<file path="src/rtl/rr_alloc.sv">
// rr_alloc: writer side of the spare-row compare path.
//
// New pivot fault rows arrive one at a time. Each row is compared against
// the spare-row entries already allocated. A row that matches nothing is
// written to the next free entry. A row that matches nothing while all four
// entries are taken raises a sticky repair-failure flag.
//
// Ports:
//   clk       rising-edge clock
//   rst       synchronous active-high reset
//   clear     synchronous flush, same effect as rst
//   np_valid  request valid
//   np_ready  request can be accepted this cycle (state-decoded)
//   np_row    request {block, addr}
//   np_local  RLSS value stored with the row if it is allocated
//   rrx1..4   stored entries 0..3, each {block, addr}
//   rlss      per-entry RLSS (1: compare block+addr, 0: addr only)
//   rr_valid  per-entry occupied flag
//   rr_count  number of occupied entries, 0..4
//   hit       one-cycle pulse, request matched an existing entry
//   alloc     one-cycle pulse, request written to a new entry
//   fail      sticky, unmatched request arrived while full
//
// State | meaning
// ------+--------------------------------------------------------------
// IDLE  | ready; latches an accepted request
// CHECK | one cycle comparing the latched row against stored entries
// FAIL  | table was full on a miss; requests accepted and discarded

module rr_alloc #(
  parameter int ADDR_W = 10,
  parameter int BLK_W  = 2
) (
  input  logic                     clk,
  input  logic                     rst,
  input  logic                     clear,
  input  logic                     np_valid,
  output logic                     np_ready,
  input  logic [BLK_W+ADDR_W-1:0]  np_row,
  input  logic                     np_local,
  output logic [BLK_W+ADDR_W-1:0]  rrx1,
  output logic [BLK_W+ADDR_W-1:0]  rrx2,
  output logic [BLK_W+ADDR_W-1:0]  rrx3,
  output logic [BLK_W+ADDR_W-1:0]  rrx4,
  output logic [3:0]               rlss,
  output logic [3:0]               rr_valid,
  output logic [2:0]               rr_count,
  output logic                     hit,
  output logic                     alloc,
  output logic                     fail
);

  localparam int ENT_W = BLK_W + ADDR_W;

  typedef enum logic [1:0] {
    S_IDLE  = 2'd0,
    S_CHECK = 2'd1,
    S_FAIL  = 2'd2
  } state_e;

  state_e             state_q, state_d;
  logic [ENT_W-1:0]   req_row_q;
  logic               req_local_q;
  logic [ENT_W-1:0]   ent_q [4];
  logic [3:0]         rlss_q;
  logic [3:0]         valid_q;
  logic [2:0]         count_q;
  logic               hit_q;
  logic               alloc_q;
  logic               fail_q;
  logic               wr_pend_q;

  logic               flush;
  logic               accept;
  logic [3:0]         match;
  logic               any_match;
  logic               full;
  logic               in_check;

  assign flush     = rst | clear;
  assign accept    = np_valid & np_ready;
  assign in_check  = (state_q == S_CHECK);
  assign full      = (count_q == 3'd4);
  assign any_match = |match;

  // Only the stored entry's RLSS decides whether the block field takes part.
  always_comb begin
    match = '0;
    for (int i = 0; i < 4; i++) begin
      match[i] = valid_q[i]
              && (ent_q[i][ADDR_W-1:0] == req_row_q[ADDR_W-1:0])
              && (!rlss_q[i] || (ent_q[i][ENT_W-1:ADDR_W] == req_row_q[ENT_W-1:ADDR_W]));
    end
  end

  // State register
  always_ff @(posedge clk) begin
    if (flush) state_q <= S_IDLE;
    else       state_q <= state_d;
  end

  // Next-state logic
  always_comb begin
    state_d = state_q;
    case (state_q)
      S_IDLE:  if (accept) state_d = S_CHECK;
      S_CHECK: state_d = (any_match || !full) ? S_IDLE : S_FAIL;
      S_FAIL:  state_d = S_FAIL;
      default: state_d = S_IDLE;
    endcase
  end

  // Output decode
  always_comb begin
    np_ready = 1'b0;
    case (state_q)
      S_IDLE:  np_ready = 1'b1;
      S_FAIL:  np_ready = 1'b1;
      default: np_ready = 1'b0;
    endcase
  end

  // Datapath. The entry write is staged one cycle behind the alloc pulse;
  // req_row_q is still intact then because a new request can only be
  // latched on that same edge, and the nonblocking update uses the old copy.
  always_ff @(posedge clk) begin
    if (flush) begin
      req_row_q   <= '0;
      req_local_q <= 1'b0;
      for (int i = 0; i < 4; i++) ent_q[i] <= '0;
      rlss_q      <= '0;
      valid_q     <= '0;
      count_q     <= '0;
      hit_q       <= 1'b0;
      alloc_q     <= 1'b0;
      fail_q      <= 1'b0;
      wr_pend_q   <= 1'b0;
    end else begin
      if ((state_q == S_IDLE) && accept) begin
        req_row_q   <= np_row;
        req_local_q <= np_local;
      end
      hit_q     <= in_check && any_match;
      alloc_q   <= in_check && !any_match && !full;
      wr_pend_q <= in_check && !any_match && !full;
      if (in_check && !any_match && full) fail_q <= 1'b1;
      // Entries only ever fill, so the lowest free index is the count.
      if (wr_pend_q) begin
        ent_q[count_q[1:0]]   <= req_row_q;
        rlss_q[count_q[1:0]]  <= req_local_q;
        valid_q[count_q[1:0]] <= 1'b1;
        count_q               <= count_q + 3'd1;
      end
    end
  end

  assign rrx1     = ent_q[0];
  assign rrx2     = ent_q[1];
  assign rrx3     = ent_q[2];
  assign rrx4     = ent_q[3];
  assign rlss     = rlss_q;
  assign rr_valid = valid_q;
  assign rr_count = count_q;
  assign hit      = hit_q;
  assign alloc    = alloc_q;
  assign fail     = fail_q;

endmodule

</file>
<file path="config.mk">
export PLATFORM = asap7
export DESIGN_NAME = rr_alloc
export DESIGN_NICKNAME = d
export VERILOG_FILES = /design/src/rtl/rr_alloc.sv
export SDC_FILE = /design/constraint.sdc
export NUM_CORES = 1
export LEC_CHECK = 0
export BUFFER_PORTS_ARGS = -buffer_cell BUFx2_ASAP7_75t_R
export CAP_MARGIN = 0
export CELL_PAD_IN_SITES_DETAIL_PLACEMENT = 1
export CELL_PAD_IN_SITES_GLOBAL_PLACEMENT = 1
export CORE_ASPECT_RATIO = 1.5
export CORE_UTILIZATION = 49
export CORNER = BC
export CTS_BUF_LIST = BUFx4_ASAP7_75t_R BUFx8_ASAP7_75t_R
export DETAILED_ROUTE_END_ITERATION = 7
export PLACE_DENSITY_LB_ADDON = 0.1
export SYNTH_ARGS = -nofsm -noshare
export SYNTH_HDL_FRONTEND = slang
export SYNTH_SLANG_ARGS = --single-unit
export TNS_END_PERCENT = 20
</file>
<file path="constraint.sdc">
# times in ps, capacitances in fF
create_clock -name clk -period 410 [get_ports clk]
set_input_delay 61.5 -clock clk [delete_from_list [all_inputs] [get_ports clk]]
set_output_delay 61.5 -clock clk [all_outputs]
set_load 1 [all_outputs]
</file>
## After elaboration in Yosys (flattened, before gate mapping)

Memory sizes are Yosys's and may differ from the RTL's.
Cells that the tools add are included.

- Word-level logic and storage cells: 72
- Output and inout bits: 63
- Input port bits: 17
- Memories kept: 1
- Memory bits (writable): 48
- Bits in registers: 29

- Equal/unequal tests: 12
- Bitwise gates (word level): 3
- Mux-type cells: 15
- Order comparisons: 2
- Reduce and logical (&&, ||, !) cells: 29
- $add $sub $neg: 1

Memory list:

| memory | depth | bits a word | rd ports | clocked after Yosys merged registers in | wr ports | RTL line | text |
|---|---|---|---|---|---|---|---|
| ent_q | 4 | 12 | 4 | 0 | 4 | 64 | `logic [ENT_W-1:0] ent_q [4];` |

Operators with widths:

| operator | count |
|---|---|
| $eq 10x10->1 | 4 |
| $logic_and 1x1->1 | 14 |
| $mux 12 | 1 |
| $reduce_or 12->1 | 1 |
| $eq 2x2->1 | 4 |
| $mux 1 | 8 |
| $logic_not 1->1 | 6 |
| $mux 2 | 3 |
| $pmux 2 s3 | 1 |
| $logic_or 1x1->1 | 5 |
| $bwmux 4 | 1 |
| $or 4x4->4 | 1 |
| $reduce_or 4->1 | 1 |
| $add 3x1->3 const B | 1 |
| $eq 3x3->1 const B | 1 |
| $lt 2x3->1 const B | 1 |
| $demux 1 s2 | 1 |
| $eq 2x1->1 const B | 1 |
| $eq 2x2->1 const B | 1 |
| $ge 2x1->1 const B | 1 |
| $logic_not 2->1 | 1 |
| $ne 2x2->1 const B | 1 |
| $reduce_or 2->1 | 1 |
| $and 1x1->1 | 1 |
| $or 1x1->1 | 1 |

## Depth between registers and ports, before layout

Gate-level depths: netlist of run 1.

- Depth in word-level cells: 7
- Gate-level depth with buffers: 7
- Mapped depth without buffers: 6

## Worst setup path before layout of run 1

Ideal clock, no wire load.

- Path type: register to register
- Start: register req_row_q[1]
- End: register wr_pend_q
- Arrival: 188.3 ps
- Library setup time: 10.1 ps
- Data required time: 399.9 ps
- Cell stages (with the launch flop): 8
- Period minus slack after synthesis: 198.4 ps
- Path slack: 211.6 ps
- Buffers on the path: 1
- Cell sequence: DFFHQNx1 BUFx6f XOR2x2 OR4x1 OR4x1 OR5x1 AND4x2 OA211x2

- Word-level cells in the longest chain between the ends: 7
- Elaborated cells on any way between the ends: 16
- Classes of those cells: eq/ne (4); reduce/logical (12)

Ends and longest elaborated chain:

| item | RTL line | text |
|---|---|---|
| start: declaration | 62 | `logic [ENT_W-1:0] req_row_q;` |
| start signal: assignment | 140 | `req_row_q <= np_row;` |
| $eq 10x10->1 | 91 | `&& (ent_q[i][ADDR_W-1:0] == req_row_q[ADDR_W-1:0])` |
| $logic_and 1x1->1 | 91 |  |
| $logic_and 1x1->1 | 92 | `&& (!rlss_q[i] \|\| (ent_q[i][ENT_W-1:ADDR_W] == req_row_q[ENT_W-1:ADDR_W]));` |
| $reduce_or 4->1 (*) | 84 | `assign any_match = \|match;` |
| $logic_not 1->1 (*) | 145 | `wr_pend_q <= in_check && !any_match && !full;` |
| $logic_and 1x1->1 (*) (2 in series) | 145 |  |
| end signal: assignment | 145 |  |
| end: declaration | 71 | `logic wr_pend_q;` |

Every way passes the cells marked *; elsewhere a longest branch is shown, timed or not.
A chain may end at the register's enable or synchronous reset.

## Worst setup path in the final report of run 1

- Start: register req_row_q[3]
- End: register wr_pend_q

The elaborated chain is that of the path after synthesis.

==> results.json, run 1 <==
{
  "n_fill_cell": 780,
  "period_share": 0.5635,
  "root_buffer": "BUFx4",
  "post-route-cell-area_um2": 59.97,
  "cp-start-kind": "flop",
  "n_antenna_cell": 0,
  "avgSynthCellArea_um2": 0.1350,
  "boundaryPins": 80,
  "gr-total-overflow": 0,
  "clock.fmax_mhz": 4328,
  "rr_worst_depth": 6,
  "ys_ff_latch": 77,
  "ant_nets": 0,
  "grt_use_total": 0.09505,
  "place.gp.congestion": 0.5672,
  "cts_hold_buf": 0,
  "synth_area_leader_cell": "DFFHQNx1",
  "grt_max_degree": 48,
  "wl_um": 1172,
  "synth_top_area_share": 0.4253,
  "rsz0062_at_grt": "false",
  "layout-drive-gt1-share": 0.3996,
  "dp.cells": 529,
  "place_area_um2": 58.48,
  "rows": 46,
  "hpwl_um": 886.1,
  "reg2reg_slack_ps": 179,
  "setup_tns_ps": 0,
  "area_growth_pct": 13.59,
  "drc_errors": 0,
  "fin_nets": 465,
  "m3_length_um": 607,
  "initial_core_util": 0.5046,
  "cp-end-kind": "flop",
  "clk_latency_ps": 48,
  "dp_slack_ps": 176.8,
  "hp-start": "np_row[3]",
  "chipWidth_um": 10.48,
  "path_clk_slew_ps": 19,
  "min_path_cells": 2,
  "rr_endpoint": "wr_pend_q",
  "first_iter_violations": 84,
  "synth.yosys.seq_area_share": 0.4253,
  "synth.top_cells.by_area": "DFFHQNx1, XOR2x2, OA211x2",
  "async_flop_share": 0,
  "critPathArrivalTime_ps": 276,
  "syn_area_um2": 52.79,
  "cap_violations": 0,
  "post_cts_resized": 0,
  "relSlewSlack": 0.4515,
  "first_pass_iters": 4,
  "run_status": "finished, final reports clean",
  "port_buffers": 79,
  "htree_num_levels": 3,
  "cts_buffer_depth": 2,
  "crit_type": "reg -> reg",
  "finalNonFillerCells": 545,
  "m4_length_um": 78,
  "die_y_um": 14.71,
  "wl_m2_um": 436,
  "crit_fanout": 9,
  "power_density_nw_per_um2": 8380,
  "min_path_type": "in -> reg",
  "vias_per_cell": 6.550,
  "layout_min_cycle_time_ps": 231.0,
  "tightestPinTransition_ps": 175.5,
  "ys.flop_type": "DFFHQNx1",
  "setup_viol": 0,
  "fin_hold_ws_ps": 32.25,
  "core_area_um2": 104.6,
  "fin_worst_skew_ps": 3.292,
  "grt_pass1_vias": 3533,
  "setup_ws_ps": 179.0,
  "synthesis.nets": 408,
  "crit_required_ps": 455,
  "cts_tree": "done",
  "die_area_um2": 154.1,
  "drv_slew": 0,
  "synthTopCellsByCount": "DFFHQNx1, INVx1, NAND2x1",
  "r2r_start": "req_row_q[3]",
  "finalHoldViolCount": 0,
  "netlist_instances": 391,
  "yosysWarnings": 1,
  "synth_cell_types": 28,
  "cts_sinks": 77,
  "cts-buffers-inserted": 9,
  "postCtsSetupBuffers": 0,
  "grt_pass1_wl_um": 1804,
  "peakVddDrop_v": 0.002075,
  "via_count": 3570,
  "leakage_nw": 37.58,
  "wl_per_cell_um": 2.150,
  "top_layer": "M5",
  "whs_endpoint": "req_row_q[3]"
}
-- stage by stage --
step / utilization / power (mW)
2_1_floorplan: - / 0.3367
3_3_place_gp: 0.5589 / 0.3414
3_5_place_dp: 0.5589 / 0.3416
4_1_cts: 0.5732 / 0.5040
5_1_grt: 0.5732 / 0.5137
6_report: 0.5732 / 0.5025
-- logic make-up (layout without fill, tap and decap cells) --
| family | count (synthesis) | count (layout) | share of synthesized area |
|---|---|---|---|
| flops | 77 | 77 | 0.4253 |
| simple gates | 73 | 73 | 0.1248 |
| xor+xnor | 35 | 35 | 0.1069 |
| buf+inv | 111 | 173 | 0.1176 |
| compound gates | 95 | 95 | 0.2254 |
-- layout by cell type, fill, tap and decap left out, types with 2 or more instances in the layout --
| master | synthesis | layout |
|---|---|---|
| AND2x2 | 2 | 2 |
| AND3x1 | 3 | 3 |
| AO21x1 | 6 | 6 |
| AO222x2 | 2 | 2 |
| AO22x1 | 8 | 8 |
| AOI21x1 | 2 | 2 |
| BUFx2 | 25 | 79 |
| BUFx4 | 0 | 10 |
| DFFHQNx1 | 77 | 77 |
| INVx1 | 77 | 77 |
| INVx3 | 0 | 5 |
| NAND2x1 | 41 | 41 |
| NOR2x1 | 4 | 4 |
| OA211x2 | 39 | 39 |
| OA21x2 | 6 | 6 |
| OAI21x1 | 3 | 3 |
| OAI22x1 | 28 | 28 |
| OR2x2 | 2 | 2 |
| OR3x1 | 9 | 9 |
| OR4x1 | 9 | 9 |
| XNOR2x2 | 2 | 2 |
| XOR2x1 | 2 | 2 |
| XOR2x2 | 31 | 31 |
-- flip-flops by register name (all words and copies together) (netlist names) --
signal       cells
req_local_q      1
wr_pend_q        1
hit              1
req_row_q       12
fail             1
rlss             4
rr_count         3
rr_valid         4
ent_q           48
state_q          2
-- per-layer routing --
metal  global-route usage  up-vias
M1                      -     1391
M2                 0.1928     1960
M3                 0.2021      165
M4                0.02722       54
M5                0.03961        0
M6                      0        0
M7                      0        -
-- critical path: stages (launching register included) --
cell and delay, ps:
DFFHQNx1 70, INVx1 26, AO222x2 35, OR4x1 25
OR5x1 27, AND4x2 17, OA211x2 26
-- worst max path at each step --
stage | start | to | slack (ps)
after floorplan | req_row_q[1] | wr_pend_q | 212
after global placement | req_row_q[1] | wr_pend_q | 177
after detailed placement | req_row_q[3] | wr_pend_q | 177
after CTS | req_row_q[3] | wr_pend_q | 179
after global routing | req_row_q[3] | wr_pend_q | 174
final | req_row_q[3] | wr_pend_q | 179
-- layout make-up --
cell class / count / area, um^2 / share of cell area
clock inverter: 6 / 0.4666 / 0.007780
timing repair buffer: 80 / 5.847 / 0.09750
tap: 92 / 2.683 / 0.04474
multi-input combinational: 203 / 24.13 / 0.4024
inverter: 77 / 3.368 / 0.05616
sequential: 77 / 22.45 / 0.3744
clock buffer: 10 / 1.021 / 0.01702
-- report_power, final --
group / internal (mW) / switching (mW)
logic: 0.0200 / 0.0164
registers: 0.285 / 0.00982
clock network: 0.0665 / 0.105
Note: power is estimated with default switching activity, not from simulation.
==> run 2, diff against run 1 <==
--- a/config.mk
+++ b/config.mk
@@ -10,7 +10,7 @@
 export CELL_PAD_IN_SITES_DETAIL_PLACEMENT = 1
 export CELL_PAD_IN_SITES_GLOBAL_PLACEMENT = 1
 export CORE_ASPECT_RATIO = 1.5
-export CORE_UTILIZATION = 49
+export CORE_UTILIZATION = 41
 export CORNER = BC
 export CTS_BUF_LIST = BUFx4_ASAP7_75t_R BUFx8_ASAP7_75t_R
 export DETAILED_ROUTE_END_ITERATION = 7
==> constraint.sdc (replaced) <==
# times in ps, capacitances in fF
create_clock -name clk -period 210 [get_ports clk]
set_input_delay 31.5 -clock clk [delete_from_list [all_inputs] [get_ports clk]]
set_output_delay 31.5 -clock clk [all_outputs]
set_load 1 [all_outputs]
==> run 2 against run 1 <==
  * Power rose by 100%
  * Utilization is 8.0 points lower
  * Count of clock-buffer cells in the layout increased by 4
  * Register-to-register slack got worse by 170 ps
  * Non-clock buffer count rose by 23
  * Critical endpoint unchanged
  * Sequential power increased by 91%
  * Highest routed layer unchanged
  * Via count increased by 5.0%
==> results.json, run 2 (synthesized netlist as in run 1, its figures left out) <==
{
  "whs_endpoint": "req_row_q[3]",
  "drc_errors": 0,
  "min_path_type": "in -> reg",
  "die_area_um2": 179.1,
  "period_share": 0.9477,
  "seqPwrFrac": 0.560,
  "layout-drive-gt1-share": 0.4286,
  "finalHoldViolCount": 0,
  "postCtsSetupBuffers": 0,
  "slowest_delay_ps": 46,
  "p_clk_frac": 0.346,
  "rsz0062_at_grt": "false",
  "power_density_nw_per_um2": 15980,
  "crit_type": "reg -> reg",
  "path_clk_slew_ps": 18,
  "cts-buffers-inserted": 9,
  "min_path_cells": 2,
  "drv_slew": 0,
  "fin_worst_skew_ps": 2.918,
  "reg2reg_slack_ps": 11,
  "chipWidth_um": 11.27,
  "die_y_um": 15.90,
  "clock.fmax_mhz": 5025,
  "grt_pass1_vias": 3551,
  "peakVddDrop_v": 0.004099,
  "power_switching_uw": 239.0,
  "final_common_cell": "BUFx2",
  "crit_fanout": 4,
  "first_pass_iters": 3,
  "critPathArrivalTime_ps": 243,
  "cts_sinks": 77,
  "cp_top_family": "simple AND/OR/NAND/NOR gates",
  "regMostFlops": "ent_q",
  "first_iter_violations": 102,
  "run_status": "finished, final reports clean",
  "crit_top_cell": "OR4x1",
  "crit_chain": "XOR2x1 > OR4x1 > OR4x1 > OR5x1 > AND4x2 > OA211x2",
  "gr-total-overflow": 0,
  "path_buf_inv": 0,
  "cts_tree": "done",
  "final_cell_mix": "BUFx2, INVx1, DFFHQNx1",
  "cp-start-kind": "flop",
  "grt_use_total": 0.08515,
  "cts_buffer_depth": 2,
  "core_area_um2": 127.2,
  "root_buffer": "BUFx4",
  "setup_tns_ps": 0,
  "r2r_start": "req_row_q[2]",
  "top_regs": "ent_q x48, req_row_q x12",
  "fin_nets": 488,
  "layout_min_cycle_time_ps": 199.0,
  "grt_pass1_wl_um": 1875,
  "p_int_uw": 763.8,
  "setup_viol": 0,
  "htree_num_levels": 3,
  "netSwitchingFraction": 0.2383,
  "multi_input_area_um2": 24.13,
  "regArea_um2": 22.45,
  "leakage_nw": 41.41,
  "ant_nets": 0,
  "rr_endpoint": "wr_pend_q",
  "post_cts_resized": 0,
  "post-route-cell-area_um2": 62.74,
  "place.gp.congestion": 0.5411,
  "initial_core_util": 0.4152,
  "via_count": 3750,
  "cap_violations": 0,
  "cts_hold_buf": 0,
  "cp-end-kind": "flop",
  "cpMaxStageDelayCell": "DFFHQNx1",
  "n_antenna_cell": 0,
  "area_growth_pct": 18.83,
  "n_fill_cell": 873,
  "clk_latency_ps": 47,
  "combPwrFrac": 0.094,
  "crit_required_ps": 254,
  "port_buffers": 79,
  "hp-start": "np_row[3]",
  "rows": 51,
  "rr_worst_depth": 6,
  "grt_max_degree": 41,
  "tightestPinTransition_ps": 98.00,
  "hpwl_um": 935.5,
  "boundaryPins": 80,
  "largest_register_ffs": 48,
  "place_area_um2": 61.19,
  "wl_per_cell_um": 2.118,
  "wl_um": 1224,
  "vias_per_cell": 6.488,
  "relSlewSlack": 0.6938
}
-- run 2: metal layers --
layer | share of wire | up-vias | track usage | wire length, um
M7 | 0 | - | 0 | 0
M3 | 0.51 | 185 | 0.1751 | 621
M4 | 0.074 | 44 | 0.02657 | 90
M5 | 0.032 | 0 | 0.02440 | 39
M6 | 0 | 0 | 0 | 0
M2 | 0.38 | 2084 | 0.1877 | 471
M1 | - | 1437 | - | -
-- run 2: layout make-up --
type	count	area share
multi-input cells	203	0.3846
flip-flops and latches	77	0.3579
repair buffers	103	0.1318
inverters	77	0.05368
well taps	102	0.04741
clock buffers	14	0.02277
clock inverters	2	0.001859
-- run 2: worst register-to-register path, stage delays in order, from the launching register on --
cell and delay [ps]:
DFFHQNx1 46, XOR2x1 22, OR4x1 27, OR4x1 27, OR5x1 29, AND4x2 19
OA211x2 27
-- run 2: power groups by stage --
stage / Sequential [mW] / Clock, mW / Combinational [mW]
6_report: 0.562 / 0.347 / 0.0940
5_1_grt: 0.562 / 0.364 / 0.0980
4_1_cts: 0.562 / 0.352 / 0.0945
3_5_place_dp: 0.583 / 0 / 0.0941
3_3_place_gp: 0.583 / 0 / 0.0943
2_1_floorplan: 0.579 / 0 / 0.0781
-- run 2: worst max path at each step --
stage / slack (ps) / startpoint / cells past startpoint / to
6_report: 11 / req_row_q[2] / 6 / wr_pend_q
4_1_cts: 10 / req_row_q[11] / 6 / wr_pend_q
5_1_grt: 6 / req_row_q[0] / 7 / wr_pend_q
3_5_place_dp: 7 / req_row_q[11] / 6 / wr_pend_q
3_3_place_gp: 10 / req_row_q[11] / 6 / wr_pend_q
2_1_floorplan: 12 / req_row_q[1] / 7 / wr_pend_q
-- run 2: per-stage QoR --
stage	util	worst slack (ps)	std cells	power (mW)	hold WS [ps]
after floorplan	-	11.60	391	0.6574	34.57
after global placement	0.4813	9.702	562	0.6771	35.18
after detailed placement	0.4813	6.776	562	0.6769	35.62
after CTS	0.4934	10.31	578	1.009	1.575
after global routing	0.4934	5.982	578	1.024	0.5270
final	0.4934	10.98	578	1.003	3.257
